[src/rtl/vga_rx_monitor_if.sv]
// Pin-level and result bundle for the VGA RGB444 receive monitor.
// The master drives the VGA pins and observes the results. The slave is the
// monitor, which samples the pins and reports timing, pixels and CRC.
interface vga_rx_monitor_if;
  logic [3:0]  red;
  logic [3:0]  green;
  logic [3:0]  blue;
  logic        hsync;
  logic        vsync;
  logic        pixel_valid;
  logic [9:0]  x;
  logic [9:0]  y;
  logic [11:0] pixel;
  logic        locked;
  logic        frame_done;
  logic [15:0] frame_crc;
  logic [10:0] h_total;
  logic [9:0]  v_total;
  logic [23:0] r_sum;
  logic [23:0] g_sum;
  logic [23:0] b_sum;

  modport master (
    output red, green, blue, hsync, vsync,
    input  pixel_valid, x, y, pixel, locked, frame_done, frame_crc,
           h_total, v_total, r_sum, g_sum, b_sum
  );

  modport slave (
    input  red, green, blue, hsync, vsync,
    output pixel_valid, x, y, pixel, locked, frame_done, frame_crc,
           h_total, v_total, r_sum, g_sum, b_sum
  );
endinterface

[src/rtl/vga_rx_monitor.sv]
// VGA RGB444 receive monitor: registers the pins, recovers line/frame
// timing, locks to a stable timing and reports active-pixel coordinates
// plus a CRC-16-CCITT over each locked frame.
// Optional macro VGA_RX_CHANNEL_SUM_EN adds per-channel pixel sums that are
// latched alongside frame_crc. Without it, r_sum/g_sum/b_sum read 0.
module vga_rx_monitor #(
  parameter int unsigned H_START         = 144,
  parameter int unsigned H_ACTIVE        = 640,
  parameter int unsigned V_START         = 35,
  parameter int unsigned V_ACTIVE        = 480,
  parameter bit          SYNC_ACTIVE_LOW = 1'b1
) (
  input logic          clk,
  input logic          rst_n,
  vga_rx_monitor_if.slave bus
);

  typedef enum logic [1:0] {
    ST_SEARCH  = 2'd0,
    ST_MEASURE = 2'd1,
    ST_CHECK   = 2'd2,
    ST_LOCKED  = 2'd3
  } state_t;

  // Level of a sync pin when it is not asserted.
  localparam logic SYNC_IDLE = SYNC_ACTIVE_LOW;

  localparam logic [10:0] H_LO = 11'(H_START);
  localparam logic [10:0] H_HI = 11'(H_START + H_ACTIVE);
  localparam logic [9:0]  V_LO = 10'(V_START);
  localparam logic [9:0]  V_HI = 10'(V_START + V_ACTIVE);

  // CRC-16-CCITT (0x1021), 12 data bits per call, MSB first.
  function automatic logic [15:0] crc16_12(input logic [15:0] crc_in,
                                           input logic [11:0] data);
    logic [15:0] c;
    logic        fb;
    c = crc_in;
    for (int i = 11; i >= 0; i--) begin
      fb = c[15] ^ data[i];
      c  = {c[14:0], 1'b0} ^ (fb ? 16'h1021 : 16'h0000);
    end
    return c;
  endfunction

  // Stage-1 pin registers and the previous sync levels for edge detection.
  logic [3:0] red_q, green_q, blue_q;
  logic       hs_q, vs_q, hs_prev_q, vs_prev_q;

  // Timing counters and measurements.
  logic [10:0] hcnt_q, hcnt_d, hcnt_inc;
  logic [9:0]  vcnt_q, vcnt_d;
  logic [10:0] h_total_q, h_total_d;
  logic [9:0]  v_total_q, v_total_d;

  // Lock FSM state and its registered outputs.
  state_t      state_q;
  logic [10:0] h_ref_q;
  logic [9:0]  v_ref_q;
  logic        locked_q;
  logic        frame_done_q;
  logic [15:0] frame_crc_q;

  // Pixel output registers and the running CRC.
  logic        pixel_valid_q;
  logic [9:0]  x_q, y_q;
  logic [11:0] pixel_q;
  logic [15:0] crc_q, crc_d, crc_upd, crc_fin;

  logic [11:0] pixel_s1;
  logic        hs_edge, vs_edge;
  logic        in_win, pix_ok, lock_lost, frame_end;
  logic [9:0]  x_val, y_val;

  assign pixel_s1 = {red_q, green_q, blue_q};
  assign hs_edge  = (hs_q != SYNC_IDLE) && (hs_prev_q == SYNC_IDLE);
  assign vs_edge  = (vs_q != SYNC_IDLE) && (vs_prev_q == SYNC_IDLE);

  // Register the pins once; the previous sync level feeds edge detection.
  always_ff @(posedge clk or negedge rst_n) begin
    if (!rst_n) begin
      red_q     <= '0;
      green_q   <= '0;
      blue_q    <= '0;
      hs_q      <= SYNC_IDLE;
      vs_q      <= SYNC_IDLE;
      hs_prev_q <= SYNC_IDLE;
      vs_prev_q <= SYNC_IDLE;
    end else begin
      red_q     <= bus.red;
      green_q   <= bus.green;
      blue_q    <= bus.blue;
      hs_q      <= bus.hsync;
      vs_q      <= bus.vsync;
      hs_prev_q <= hs_q;
      vs_prev_q <= vs_q;
    end
  end

  // Next counter values; a coincident vsync edge overrides the line count.
  always_comb begin
    hcnt_inc  = (hcnt_q == 11'h7FF) ? hcnt_q : hcnt_q + 11'd1;
    hcnt_d    = hcnt_inc;
    vcnt_d    = vcnt_q;
    h_total_d = h_total_q;
    v_total_d = v_total_q;
    if (hs_edge) begin
      h_total_d = hcnt_inc;
      hcnt_d    = '0;
      vcnt_d    = (vcnt_q == 10'h3FF) ? vcnt_q : vcnt_q + 10'd1;
    end
    if (vs_edge) begin
      v_total_d = vcnt_q;
      vcnt_d    = '0;
    end
  end

  // Commit counters and period measurements.
  always_ff @(posedge clk or negedge rst_n) begin
    if (!rst_n) begin
      hcnt_q    <= '0;
      vcnt_q    <= '0;
      h_total_q <= '0;
      v_total_q <= '0;
    end else begin
      hcnt_q    <= hcnt_d;
      vcnt_q    <= vcnt_d;
      h_total_q <= h_total_d;
      v_total_q <= v_total_d;
    end
  end

  assign in_win = (hcnt_q >= H_LO) && (hcnt_q < H_HI) &&
                  (vcnt_q >= V_LO) && (vcnt_q < V_HI);
  assign pix_ok = in_win && (state_q == ST_LOCKED);
  assign x_val  = 10'(hcnt_q - H_LO);
  assign y_val  = vcnt_q - V_LO;

  assign lock_lost = (hs_edge && (hcnt_inc != h_ref_q)) ||
                     (hcnt_q == 11'h7FF) ||
                     (vs_edge && (vcnt_q != v_ref_q));
  assign frame_end = (state_q == ST_LOCKED) && vs_edge && !lock_lost;

  // CRC including the pixel currently in stage 1, so a frame end that lands
  // on a valid pixel still captures it.
  always_comb begin
    crc_upd = crc16_12(crc_q, pixel_s1);
    crc_fin = pix_ok ? crc_upd : crc_q;
    crc_d   = vs_edge ? 16'hFFFF : crc_fin;
  end

  // Running CRC over valid pixels, restarted at every frame start.
  always_ff @(posedge clk or negedge rst_n) begin
    if (!rst_n) crc_q <= 16'hFFFF;
    else        crc_q <= crc_d;
  end

  // Second pipeline stage: window flag, coordinates and pixel value.
  always_ff @(posedge clk or negedge rst_n) begin
    if (!rst_n) begin
      pixel_valid_q <= 1'b0;
      x_q           <= '0;
      y_q           <= '0;
      pixel_q       <= '0;
    end else begin
      pixel_valid_q <= pix_ok;
      x_q           <= in_win ? x_val : 10'd0;
      y_q           <= in_win ? y_val : 10'd0;
      pixel_q       <= pixel_s1;
    end
  end

  // Lock FSM: measure a frame, confirm it on the next, then track it.
  always_ff @(posedge clk or negedge rst_n) begin
    if (!rst_n) begin
      state_q      <= ST_SEARCH;
      h_ref_q      <= '0;
      v_ref_q      <= '0;
      locked_q     <= 1'b0;
      frame_done_q <= 1'b0;
      frame_crc_q  <= '0;
    end else begin
      frame_done_q <= 1'b0;
      case (state_q)
        ST_SEARCH: begin
          if (vs_edge) state_q <= ST_MEASURE;
        end
        ST_MEASURE: begin
          if (vs_edge) begin
            h_ref_q <= h_total_d;
            v_ref_q <= vcnt_q;
            state_q <= ST_CHECK;
          end
        end
        ST_CHECK: begin
          if (vs_edge) begin
            if ((h_total_d == h_ref_q) && (vcnt_q == v_ref_q)) begin
              state_q  <= ST_LOCKED;
              locked_q <= 1'b1;
            end else begin
              h_ref_q <= h_total_d;
              v_ref_q <= vcnt_q;
            end
          end
        end
        ST_LOCKED: begin
          if (lock_lost) begin
            state_q  <= ST_SEARCH;
            locked_q <= 1'b0;
          end else if (frame_end) begin
            frame_done_q <= 1'b1;
            frame_crc_q  <= crc_fin;
          end
        end
        default: begin
          state_q  <= ST_SEARCH;
          locked_q <= 1'b0;
        end
      endcase
    end
  end

`ifdef VGA_RX_CHANNEL_SUM_EN
  // One accumulator per channel; channel 0 is red, 1 green, 2 blue.
  for (genvar gi = 0; gi < 3; gi++) begin : g_sum
    logic [3:0]  chan;
    logic [23:0] acc_q, sum_q, acc_fin;
    assign chan    = pixel_s1[11 - 4*gi -: 4];
    assign acc_fin = acc_q + (pix_ok ? 24'(chan) : 24'd0);

    // Accumulate valid pixels per frame and latch the total at frame end.
    always_ff @(posedge clk or negedge rst_n) begin
      if (!rst_n) begin
        acc_q <= '0;
        sum_q <= '0;
      end else begin
        acc_q <= vs_edge ? 24'd0 : acc_fin;
        if (frame_end) sum_q <= acc_fin;
      end
    end
  end

  assign bus.r_sum = g_sum[0].sum_q;
  assign bus.g_sum = g_sum[1].sum_q;
  assign bus.b_sum = g_sum[2].sum_q;
`else
  assign bus.r_sum = '0;
  assign bus.g_sum = '0;
  assign bus.b_sum = '0;
`endif

  assign bus.pixel_valid = pixel_valid_q;
  assign bus.x           = x_q;
  assign bus.y           = y_q;
  assign bus.pixel       = pixel_q;
  assign bus.locked      = locked_q;
  assign bus.frame_done  = frame_done_q;
  assign bus.frame_crc   = frame_crc_q;
  assign bus.h_total     = h_total_q;
  assign bus.v_total     = v_total_q;

endmodule

[src/flat_wrapper.sv]
// flat-port wrapper written by rule: the top's interface ports become plain ports
module vga_rx_monitor_flat 
#(
  parameter int unsigned H_START         = 144,
  parameter int unsigned H_ACTIVE        = 640,
  parameter int unsigned V_START         = 35,
  parameter int unsigned V_ACTIVE        = 480,
  parameter bit          SYNC_ACTIVE_LOW = 1'b1
)
  (clk, rst_n, bus_red, bus_green, bus_blue, bus_hsync, bus_vsync, bus_pixel_valid, bus_x, bus_y, bus_pixel, bus_locked, bus_frame_done, bus_frame_crc, bus_h_total, bus_v_total, bus_r_sum, bus_g_sum, bus_b_sum);
  vga_rx_monitor_if bus_i ();
  input logic clk;
  input logic rst_n;
  input wire logic [$bits(bus_i.red)-1:0] bus_red;
  input wire logic [$bits(bus_i.green)-1:0] bus_green;
  input wire logic [$bits(bus_i.blue)-1:0] bus_blue;
  input wire logic [$bits(bus_i.hsync)-1:0] bus_hsync;
  input wire logic [$bits(bus_i.vsync)-1:0] bus_vsync;
  output wire logic [$bits(bus_i.pixel_valid)-1:0] bus_pixel_valid;
  output wire logic [$bits(bus_i.x)-1:0] bus_x;
  output wire logic [$bits(bus_i.y)-1:0] bus_y;
  output wire logic [$bits(bus_i.pixel)-1:0] bus_pixel;
  output wire logic [$bits(bus_i.locked)-1:0] bus_locked;
  output wire logic [$bits(bus_i.frame_done)-1:0] bus_frame_done;
  output wire logic [$bits(bus_i.frame_crc)-1:0] bus_frame_crc;
  output wire logic [$bits(bus_i.h_total)-1:0] bus_h_total;
  output wire logic [$bits(bus_i.v_total)-1:0] bus_v_total;
  output wire logic [$bits(bus_i.r_sum)-1:0] bus_r_sum;
  output wire logic [$bits(bus_i.g_sum)-1:0] bus_g_sum;
  output wire logic [$bits(bus_i.b_sum)-1:0] bus_b_sum;
  assign bus_i.red = bus_red;
  assign bus_i.green = bus_green;
  assign bus_i.blue = bus_blue;
  assign bus_i.hsync = bus_hsync;
  assign bus_i.vsync = bus_vsync;
  assign bus_pixel_valid = bus_i.pixel_valid;
  assign bus_x = bus_i.x;
  assign bus_y = bus_i.y;
  assign bus_pixel = bus_i.pixel;
  assign bus_locked = bus_i.locked;
  assign bus_frame_done = bus_i.frame_done;
  assign bus_frame_crc = bus_i.frame_crc;
  assign bus_h_total = bus_i.h_total;
  assign bus_v_total = bus_i.v_total;
  assign bus_r_sum = bus_i.r_sum;
  assign bus_g_sum = bus_i.g_sum;
  assign bus_b_sum = bus_i.b_sum;
  vga_rx_monitor #(.H_START(H_START), .H_ACTIVE(H_ACTIVE), .V_START(V_START), .V_ACTIVE(V_ACTIVE), .SYNC_ACTIVE_LOW(SYNC_ACTIVE_LOW)) u_core (.clk(clk), .rst_n(rst_n), .bus(bus_i));
endmodule
[config.mk]
export PLATFORM = asap7
export DESIGN_NAME = vga_rx_monitor_flat
export DESIGN_NICKNAME = d
export VERILOG_FILES = /design/src/rtl/vga_rx_monitor_if.sv /design/src/rtl/vga_rx_monitor.sv /design/src/flat_wrapper.sv
export SDC_FILE = /design/constraint.sdc
export NUM_CORES = 1
export LEC_CHECK = 0
export BUFFER_PORTS_ARGS = -buffer_cell BUFx2_ASAP7_75t_R
export CORE_ASPECT_RATIO = 1.5
export CORE_UTILIZATION = 40
export CORNER = WC
export CTS_CLUSTER_SIZE = 20
export DETAILED_ROUTE_END_ITERATION = 16
export PLACE_DENSITY = 0.62
export SYNTH_ARGS = -nofsm -noshare
export SYNTH_HDL_FRONTEND = slang
export SYNTH_SLANG_ARGS = --single-unit
export TNS_END_PERCENT = 10
[constraint.sdc]
# times in ps, capacitances in fF
create_clock -name clk -period 699 [get_ports clk]
set_input_delay 139.8 -clock clk [delete_from_list [all_inputs] [get_ports clk]]
set_output_delay 139.8 -clock clk [all_outputs]
set_load 3 [all_outputs]
==> results.ini, run 1 <==
[floorplan]
fp.dieH_microns = 24.0
core_sq_um = 319
ioPinCount = 160
fp-row-count = 81
die_area_sq_um = 399
die_x_microns = 16.6
initial_core_util = 0.403

[outcome]
outcome = finished, final reports clean

[clock_tree]
cts_setup_buffers = 0
cts_root_buf = BUFx8
clkLatencyLatePin_ps = 117
hold_buffers = 0
ctsHtreeMaxLevel = 4
cts_tree = built
clkSlewWorstSetupHoldPaths_ps = 20
numCtsBuffers = 17
clk_path_buf_depth = 2
cts_sinks = 147

[yosys]
post-synth-top-count-cell = DFFASRHQNx1
synth_area_sq_um = 129
syn_area_per_cell_sq_um = 0.141
netlist_instances = 915
synth_commonest_cells = DFFASRHQNx1 (147), BUFx2 (133), INVx1 (119), AO21x1 (58), NAND2x1 (58)
synth_simple_gate_area_frac = 0.165
yosys.area.top_type = DFFASRHQNx1
synth-seq-cells = 147
synthTopCellsByArea = DFFASRHQNx1 (43%), BUFx2 (7.5%), XNOR2x2 (5.4%)
yosysTopAreaCellShare = 0.433
yosys_warnings = 1
synth_fa_ha_area_frac = 0
ys.flop_type = DFFASRHQNx1
synth_compound_area_frac = 0.184
async_reset_ff_frac = 1.00
ys_seq_area_frac = 0.433
synth_xor_area_frac = 0.0924
yosysUniqueCellTypes = 41
synth_comb_area_leader = compound AO/OA/AOI/OAI gates

[timing]
fmax_mhz = 1450
finalCritPeriodShare = 0.986
period_needed_ps = 689
hold_viol_final = 0
max_slew_margin = 0.246
slew_violations = 0
worst_pin_slew_ps = 241
finClkSkew_ps = 10.8
setup_viol = 0
worst_slack_ps = 9.57
rsz0062_at_grt = true

[route]
wl_microns = 2720
drt_iter0_markers = 221
wl_per_cell_microns = 2.04
postRouteAntennaNets = 0
drc = 0
vias = 8494
drt-vias-per-instance = 6.38
first_pass_iters = 4

[power]
ir_worst_vdd_v = 0.00240
total_power_uw = 774
p_leak_uw = 1.55
power.density_nw_per_um2 = 5110

[min_path]
hold_path_class = in -> reg

[setup_path]
cpLargestDelayFamily = simple AND/OR/NAND/NOR gates
cp_slowest_cell = DFFASRHQNx1
startpoint_type = register
crit_fanout = 20
cp_num_buf_inv = 2
crit_chain = OR5x1 > OR4x2 > BUFx2 > AO31x2 > XNOR2x1 > OR3x1 > OR4x1 > BUFx6f > AO21x1 > OA211x2
critPathKind = reg -> reg
cpPeakStageDelay_ps = 93
cp-end-kind = register
critical_path_required_ps = 800
crit_arrival_ps = 790

[global_routing]
grt-ovfl-total = 0
grt_max_degree = 78
grtUsageTotal = 0.0843
grt_first_pass_wirelength_microns = 4280
grt_pass1_vias = 8122

[layout]
drive_above_1_share = 0.321
antenna_cells = 0
stdcell_area_sq_um = 151
syn2layout_area_growth_pct = 17.8
nets = 1173
fill_cells = 1668

[job]
cap_violations = 0

[placed_design]
gp_congestion = 0.581
place_hpwl_microns = 2060
place_area_sq_um = 143
portBuffers = 86
preCtsSetupSlack_ps = -18.9

-- cell usage in the layout (no fill, tap or decap), types with 5 or more instances in the layout --
master       synthesis  final
OR3x1               35     35
BUFx2              133    136
OAI21x1             26     26
AOI22x1             17     17
BUFx16f              0     16
XOR2x2              30     30
OR5x1                5      5
TIEHIx1              1    147
AND3x1              23     23
TIELOx1              1     73
AO21x1              58     58
OA31x2               5      5
OA211x2             20     20
OA21x2              34     34
NAND2x1             58     57
AND2x2              50     49
AOI21x1             13     13
AND4x1               7      7
AO221x1              5      5
BUFx6f               2      7
NOR3x1               6      6
INVx1              119    119
DFFASRHQNx1        147    147
NOR2x1              16     16
OR4x1               23     22
XNOR2x2             43     43
-- final cells by class --
cell class,count,area [sq um],share of cell area
multi-input combinational,505,57.1,0.377
sequential,147,55.7,0.368
timing repair buffer,147,11.3,0.0745
tie,220,9.62,0.0635
clock buffer,18,5.51,0.0364
inverter,119,5.21,0.0344
tap,162,4.72,0.0312
clock inverter,14,2.26,0.0149
-- worst register-to-register path, delay by kind of cell (launching register included) --
kind / cells / stage delay [ps]
AND/OR/NAND/NOR: 4 / 298
XOR/XNOR: 1 / 42
AO/OA/AOI/OAI: 3 / 142
buffers and inverters: 2 / 101
flip-flops: 1 / 93
-- stage by stage --
stage	utilization	setup TNS, ps	instances	hold slack (ps)
after floorplan	-	0	1133	77.3
after global placement	0.450	-21.7	1299	80.9
after detailed placement	0.450	-35.9	1299	80.4
after CTS	0.475	0	1332	18.9
after global routing	0.475	-1.67	1332	16.2
final	0.475	0	1332	23.9
-- power breakdown --
group | switching, uW | internal, uW | leakage, uW
clock | 96.0 | 143 | 0.145
combinational | 150 | 147 | 1.08
sequential | 34.6 | 201 | 0.332
-- registers in the layout (all words and copies together), names as in the netlist, 10 cells and up --
signal and cells:
u_core.crc_q 16, u_core.hcnt_q 11, u_core.v_ref_q 10, u_core.bus.v_total 10
u_core.bus.frame_crc 16, u_core.bus.pixel 12, u_core.bus.h_total 11, u_core.vcnt_q 10
u_core.bus.x 10, u_core.h_ref_q 11
-- timing repair --
item	CTS	global route
resized for setup	2	4
gates cloned	1	0
pin swaps	2	2
setup endpoints to repair	31	29
-- layer usage --
layer  GRT usage  routed length (microns)  up-vias
M1             -                        -     3187
M2         0.175                      962     4767
M3         0.182                     1460      461
M4        0.0253                      216       79
M5        0.0276                       88        0
M6             0                        0        0
M7             0                        0        -
-- cells by family (layout without fill, tap and decap cells) --
logic type | Yosys count | in the layout
xor+xnor | 74 | 74
flops | 147 | 147
buf+inv | 262 | 298
other cells | 2 | 220
compound gates | 201 | 202
simple gates | 229 | 229
-- path summary, 6_finish.rpt --
kind,end,depth (start not counted),slack (ps),from
max reg2reg,u_core.v_ref_q[0]$_DFFE_PN0P_,10,10,u_core.hcnt_q[4]$_DFF_PN0_
min,u_core.hs_q$_DFF_PN1_,1,24,bus_hsync
min reg2reg,u_core.bus.pixel[0]$_DFF_PN0_,1,78,u_core.blue_q[0]$_DFF_PN0_
max,u_core.v_ref_q[0]$_DFFE_PN0P_,10,10,u_core.hcnt_q[4]$_DFF_PN0_
min in group asynchronous,u_core.bus.v_total[2]$_DFFE_PN0P_,1,50,rst_n
max in group asynchronous,u_core.bus.frame_crc[3]$_DFFE_PN0P_,2,446,rst_n
(Power assumes the default switching activity.)
==> inputs of run 2 (changes only) <==
--- a/config.mk
+++ b/config.mk
@@ -11,7 +11,7 @@
 export CORNER = WC
 export CTS_CLUSTER_SIZE = 20
 export DETAILED_ROUTE_END_ITERATION = 16
-export PLACE_DENSITY = 0.62
+export PLACE_DENSITY = 0.59
 export SYNTH_ARGS = -nofsm -noshare
 export SYNTH_HDL_FRONTEND = slang
 export SYNTH_SLANG_ARGS = --single-unit
==> constraint.sdc (replaced) <==
# times in ps, capacitances in fF
create_clock -name clk -period 880 [get_ports clk]
set_input_delay 176 -clock clk [delete_from_list [all_inputs] [get_ports clk]]
set_output_delay 176 -clock clk [all_outputs]
set_load 3 [all_outputs]
==> results.ini, run 2 (synthesis results as in run 1) <==
[power]
total_switching_power_uw = 218  ; -22%
ir_worst_vdd_v = 0.00182  ; -24%
power.density_nw_per_um2 = 4150  ; -19%
p_leak_uw = 1.48  ; -4.5%
intPower_uw = 397  ; -19%
seqPwrFrac = 0.315  ; +0.009
pwr-share-clk = 0.319  ; +0.010
p_comb_frac = 0.366  ; -0.019
p_sw_frac = 0.353  ; -0.00939

[clock_tree]
clkSlewWorstSetupHoldPaths_ps = 20  ; about the same
clkLatencyLatePin_ps = 116  ; about the same
hold_buffers = 0  ; unchanged
cts_sinks = 147  ; unchanged
cts_setup_buffers = 0  ; unchanged
cts_root_buf = BUFx8
clk_path_buf_depth = 2  ; unchanged
ctsHtreeMaxLevel = 4  ; unchanged
numCtsBuffers = 17  ; unchanged
cts_resized = 0  ; -2
cts_tree = built

[job]
cap_violations = 0  ; unchanged

[floorplan]
core_sq_um = 319  ; unchanged
fp-row-count = 81  ; unchanged
ioPinCount = 160  ; unchanged
die_area_sq_um = 399  ; unchanged
die_x_microns = 16.6  ; unchanged
fp.dieH_microns = 24.0  ; unchanged
initial_core_util = 0.403  ; unchanged

[timing]
setup_viol = 0  ; unchanged
rsz0062_at_grt = false
worst_pin_slew_ps = 248  ; +6.88 ps
max_slew_margin = 0.225  ; -0.0215
hold_viol_final = 0  ; unchanged
period_needed_ps = 822  ; +133 ps
finClkSkew_ps = 10.6  ; -0.179 ps
worst_slack_ps = 57.9  ; +48.4 ps
fin_tns_setup_ps = 0  ; unchanged
slew_violations = 0  ; unchanged
fmax_mhz = 1220  ; -16%
finalCritPeriodShare = 0.934  ; -0.0521

[route]
drt-vias-per-instance = 6.41  ; +0.51%
first_pass_iters = 4  ; unchanged
vias = 8300  ; -2.3%
wl_microns = 2640  ; -3.1%
postRouteAntennaNets = 0  ; unchanged
wl_per_cell_microns = 2.04  ; -0.32%
drt_iter0_markers = 202  ; -8.6%
drc = 0  ; unchanged

[setup_path]
cpLargestDelayFamily = simple AND/OR/NAND/NOR gates
critical_path_required_ps = 934  ; +134 ps
cp-end-kind = register
crit_chain = OR5x1 > OR4x1 > BUFx2 > AND3x1 > OR5x1 > OR5x1 > OA22x2 > NOR2x2
critPathKind = reg -> reg
crit_fanout = 22  ; +10%
cp_slowest_cell = OR5x1
regToRegSetupSlack_ps = 58  ; +48 ps
crit_arrival_ps = 876  ; +85 ps
cpPeakStageDelay_ps = 111  ; +17 ps
cp_num_buf_inv = 1  ; -1
startpoint_type = register
crit_top_cell = OR5x1

[global_routing]
grt_max_degree = 72  ; -7.7%
grt_pass1_vias = 7643  ; -5.9%
grtUsageTotal = 0.0806  ; -0.00368
grt-ovfl-total = 0  ; unchanged
grt_first_pass_wirelength_microns = 4090  ; -4.3%

[layout]
syn2layout_area_growth_pct = 15.4
nets = 1136  ; -3.2%
drive_above_1_share = 0.297  ; -0.0248
final_cell_mix = DFFASRHQNx1 (147), TIEHIx1 (147), INVx1 (119)
antenna_cells = 0  ; unchanged
fill_cells = 1692  ; +1.4%

[placed_design]
gp_congestion = 0.567  ; -2.4%
preCtsSetupSlack_ps = 73.0  ; +91.8 ps
place_hpwl_microns = 1980  ; -3.8%
portBuffers = 86  ; unchanged

[min_path]
hold_path_class = in -> reg

[outcome]
outcome = finished, final reports clean

==> run 2: cell count changes in the layout (fill, tap and decap cells not counted), moves of 3 or more <==
cell	delta
BUFx2	-29
BUFx6f	-4
BUFx3	-3
INVx3	-3
BUFx8	+3
==> run 2: power by group through the flow <==
stage	Sequential (uW)	Clock (uW)	Combinational, uW
after floorplan	182	0	210
after global placement	196	0	224
after detailed placement	196	0	225
after CTS	194	200	226
after global routing	197	206	236
final	194	197	225
==> run 2: final timing paths <==
check / start / endpoint / cells past startpoint
min in group asynchronous: rst_n / u_core.bus.v_total[2]$_DFFE_PN0P_ / 1
worst min register to register: u_core.green_q[1]$_DFF_PN0_ / u_core.bus.pixel[5]$_DFF_PN0_ / 1
worst max register to register: u_core.hcnt_q[4]$_DFF_PN0_ / u_core.bus.frame_done$_DFF_PN0_ / 8
worst max-delay path: u_core.hcnt_q[4]$_DFF_PN0_ / u_core.bus.frame_done$_DFF_PN0_ / 8
worst min-delay path: bus_vsync / u_core.vs_q$_DFF_PN1_ / 1
max in group asynchronous: rst_n / u_core.crc_q[1]$_DFF_PN1_ / 2
==> run 2: layout make-up <==
type / instances / area, sq um / area share
Inverter: 119 / 5.21 / 0.0351
Multi-Input combinational cell: 504 / 56.8 / 0.383
Timing Repair Buffer: 111 / 8.33 / 0.0561
Tap cell: 162 / 4.72 / 0.0318
Tie cell: 220 / 9.62 / 0.0649
Sequential cell: 147 / 55.7 / 0.376
Clock inverter: 10 / 1.68 / 0.0113
Clock buffer: 22 / 6.24 / 0.0421
==> run 2: per-layer routing <==
metal / part of all wire / up-vias / routed length, microns / GRT usage
M6: 0 / 0 / 0 / 0
M2: 0.35 / 4685 / 935 / 0.167
M1: - / 3111 / - / -
M3: 0.54 / 432 / 1430 / 0.177
M5: 0.024 / 0 / 64 / 0.0237
M7: 0 / - / 0 / 0
M4: 0.080 / 72 / 211 / 0.0241
==> run 2: through the flow <==
stage / cell area (sq um) / hold slack, ps / total power [uW] / utilization / cells
floorplan: 138 / 77.3 / 392 / - / 1133
global placement: 140 / 80.7 / 420 / 0.440 / 1263
detailed placement: 140 / 80.7 / 421 / 0.440 / 1263
CTS: 148 / 55.9 / 620 / 0.465 / 1295
global route: 148 / 54.6 / 638 / 0.465 / 1295
finish: 148 / 62.3 / 616 / 0.465 / 1295
==> inputs of run 3 (changes only) <==
--- a/config.mk
+++ b/config.mk
@@ -5,13 +5,13 @@
 export SDC_FILE = /design/constraint.sdc
 export NUM_CORES = 1
 export LEC_CHECK = 0
+export ABC_AREA = 1
 export BUFFER_PORTS_ARGS = -buffer_cell BUFx2_ASAP7_75t_R
 export CORE_ASPECT_RATIO = 1.5
 export CORE_UTILIZATION = 40
 export CORNER = WC
-export CTS_CLUSTER_SIZE = 20
 export DETAILED_ROUTE_END_ITERATION = 16
-export PLACE_DENSITY = 0.59
+export PLACE_DENSITY = 0.6
 export SYNTH_ARGS = -nofsm -noshare
 export SYNTH_HDL_FRONTEND = slang
 export SYNTH_SLANG_ARGS = --single-unit
==> results.ini, run 3 <==
[timing]
hold_viol_final = 0  ; unchanged
worst_pin_slew_ps = 210  ; -37.8 ps
fmax_mhz = 1310  ; +7.7%
finalCritPeriodShare = 0.868  ; -0.0667
setup_viol = 0  ; unchanged
rsz0062_at_grt = false
period_needed_ps = 763  ; -58.7 ps
fin_tns_setup_ps = 0  ; unchanged
max_slew_margin = 0.343  ; +0.118
slew_violations = 0  ; unchanged
finClkSkew_ps = 9.50  ; -1.15 ps

[floorplan]
ioPinCount = 160  ; unchanged
die_x_microns = 16.1  ; -3.3%
die_area_sq_um = 372  ; -6.6%
core_sq_um = 292  ; -8.5%
fp-row-count = 77  ; -4.9%
fp.dieH_microns = 23.1  ; -3.4%
initial_core_util = 0.408  ; +0.00474

[yosys]
synth_simple_gate_area_frac = 0.186  ; +0.0211
yosysUniqueCellTypes = 28  ; -32%
synth_comb_area_leader = simple AND/OR/NAND/NOR gates
netlist_instances = 861  ; -5.9%
yosys.area.top_type = DFFASRHQNx1
post-synth-top-count-cell = INVx1
async_reset_ff_frac = 1.00  ; unchanged
synth-seq-cells = 147  ; unchanged
synth_xor_area_frac = 0.0849  ; -0.00757
synth_compound_area_frac = 0.143  ; -0.0415
synthTopCellsByArea = DFFASRHQNx1 (47%), NAND2x1 (7.6%), XOR2x2 (7.4%)
ys.flop_type = DFFASRHQNx1
syn_area_per_cell_sq_um = 0.138  ; -1.6%
ys_seq_area_frac = 0.468  ; +0.0345
synth_fa_ha_area_frac = 0  ; unchanged
yosysTopAreaCellShare = 0.468  ; +0.0345
yosys_warnings = 1  ; unchanged
synth_commonest_cells = INVx1 (155), DFFASRHQNx1 (147), NAND2x1 (104), BUFx2 (90), NOR2x1 (77)
synth_area_sq_um = 119  ; -7.4%

[global_routing]
grt-ovfl-total = 0  ; unchanged
m2_usage = 0.137  ; -0.0293
grt_pass1_vias = 6916  ; -9.5%
use_m4 = 0.0257  ; +0.00170
grtUsageTotal = 0.0732  ; -0.00737
grt_max_degree = 69  ; -4.2%
grt_use_m3 = 0.168  ; -0.00942
grt_first_pass_wirelength_microns = 3430  ; -16%
busiest_layer = M3

[clock_tree]
cts_setup_buffers = 0  ; unchanged
ctsHtreeMaxLevel = 4  ; unchanged
clkSlewWorstSetupHoldPaths_ps = 22  ; +3 ps
cts_sinks = 147  ; unchanged
clkLatencyLatePin_ps = 127  ; +12 ps
hold_buffers = 0  ; unchanged
cts_tree = built
cts_root_buf = BUFx4
clk_path_buf_depth = 2  ; unchanged
cts_resized = 0  ; unchanged
numCtsBuffers = 17  ; unchanged

[layout]
fin_util = 0.475  ; +0.00977
final_common_cell = INVx1
final_cell_mix = INVx1 (155), DFFASRHQNx1 (147), TIEHIx1 (147)
antenna_cells = 0  ; unchanged
drive_above_1_share = 0.215  ; -0.0820
syn2layout_area_growth_pct = 16.4
nets = 1117  ; -1.7%

[route]
m3RoutedLength_microns = 1200  ; -16%
first_pass_iters = 4  ; unchanged
drc = 0  ; unchanged
route.layer.m2.wl_microns = 731  ; -22%
wl_per_cell_microns = 1.70  ; -17%
drt_iter0_markers = 79  ; -61%
drt-vias-per-instance = 5.55  ; -13%
postRouteAntennaNets = 0  ; unchanged
wl_microns = 2160  ; -18%
wl_m4_microns = 151  ; -28%
vias = 7038  ; -15%

[setup_path]
worst_r2r_endpoint = u_core.h_ref_q[5]$_DFFE_PN0P_
rr_startpoint = u_core.hcnt_q[0]$_DFF_PN0_
regToRegSetupSlack_ps = 117  ; +59 ps
cp-end-kind = register
crit_arrival_ps = 852  ; -24 ps
startpoint_type = register
critPathKind = reg -> reg
crit_fanout = 42  ; +91%
rr_worst_depth = 15  ; +7
critical_path_required_ps = 968  ; +35 ps

[job]
cap_violations = 0  ; unchanged

[min_path]
whs_path_depth = 1  ; unchanged
hold_path_class = in -> reg
worstHoldEndpoint = u_core.red_q[3]$_DFF_PN0_
hold_path_startpoint = bus_red[3]

[placed_design]
place_hpwl_microns = 1700  ; -14%
portBuffers = 86  ; unchanged
gp_congestion = 0.553  ; -2.5%

[outcome]
outcome = finished, final reports clean

[power]
power.density_nw_per_um2 = 3270  ; -21%
p_leak_uw = 1.36  ; -8.0%
ir_worst_vdd_v = 0.00150  ; -18%
total_power_uw = 453  ; -26%

==> run 3: per-stage QoR <==
step                instances  hold WS (ps)  worst slack [ps]  area (sq um)
CTS                      1268          43.2               114           139
global route             1268          36.1              77.2           139
global placement         1236          82.3               129           134
detailed placement       1236          82.4               120           134
floorplan                1079          77.2               193           129
finish                   1268          48.6               117           139
==> run 3: cell type report <==
type | count | area, sq um
clock buffers | 25 | 4.52
clock inverters | 7 | 0.539
fillers | 1597 | 153
inverters | 157 | 6.90
multi-input cells | 459 | 49.3
flip-flops and latches | 147 | 55.7
well taps | 154 | 4.49
tie cells | 220 | 9.62
repair buffers | 99 | 7.55
==> run 3: kinds of logic (layout without fill, tap and decap cells) <==
logic type / Yosys count / in the layout
buffers and inverters: 253 / 288
XOR/XNOR: 63 / 63
AO/OA/AOI/OAI: 155 / 155
AND/OR/NAND/NOR: 241 / 241
flip-flops: 147 / 147
other: 2 / 220
==> run 3: critical path, stage by stage (launching register included) <==
cell         delay [ps]
DFFASRHQNx1         118
NOR2x2               50
NAND2x2              55
NOR2x2               53
NAND2x2              56
NAND2x1              39
NAND2x1              41
INVx1                23
OAI21x1              21
AOI21x1              19
NAND3x1              30
OAI21x1              37
AOI21x1              25
BUFx5                90
NAND2x1              34
OAI21x1              17
==> run 3: how the worst max path moves through the flow <==
stage,from,endpoint,slack (ps),cells past startpoint
final,u_core.hcnt_q[0]$_DFF_PN0_,u_core.h_ref_q[5]$_DFFE_PN0P_,117,15
after global routing,u_core.hcnt_q[0]$_DFF_PN0_,u_core.h_ref_q[0]$_DFFE_PN0P_,77,15
after CTS,u_core.hcnt_q[0]$_DFF_PN0_,u_core.h_ref_q[5]$_DFFE_PN0P_,114,15
after detailed placement,u_core.hcnt_q[0]$_DFF_PN0_,u_core.bus.frame_crc[5]$_DFFE_PN0P_,120,15
after global placement,u_core.hcnt_q[0]$_DFF_PN0_,u_core.h_ref_q[5]$_DFFE_PN0P_,129,15
after floorplan,u_core.hcnt_q[0]$_DFF_PN0_,u_core.h_ref_q[5]$_DFFE_PN0P_,193,15
==> run 3: routing by layer <==
metal,share of wire,up-vias
M1,-,2793
M2,0.34,3874
M3,0.56,294
M4,0.070,77
M5,0.033,0
M6,0,0
M7,0,-
==> run 3: power breakdown <==
| part | internal (uW) | switching (uW) | total, uW |
|---|---|---|---|
| clock network | 84.3 | 58.1 | 142 |
| registers | 143 | 19.3 | 163 |
| logic | 60.9 | 85.5 | 147 |
| total | 288 | 163 | 453 |
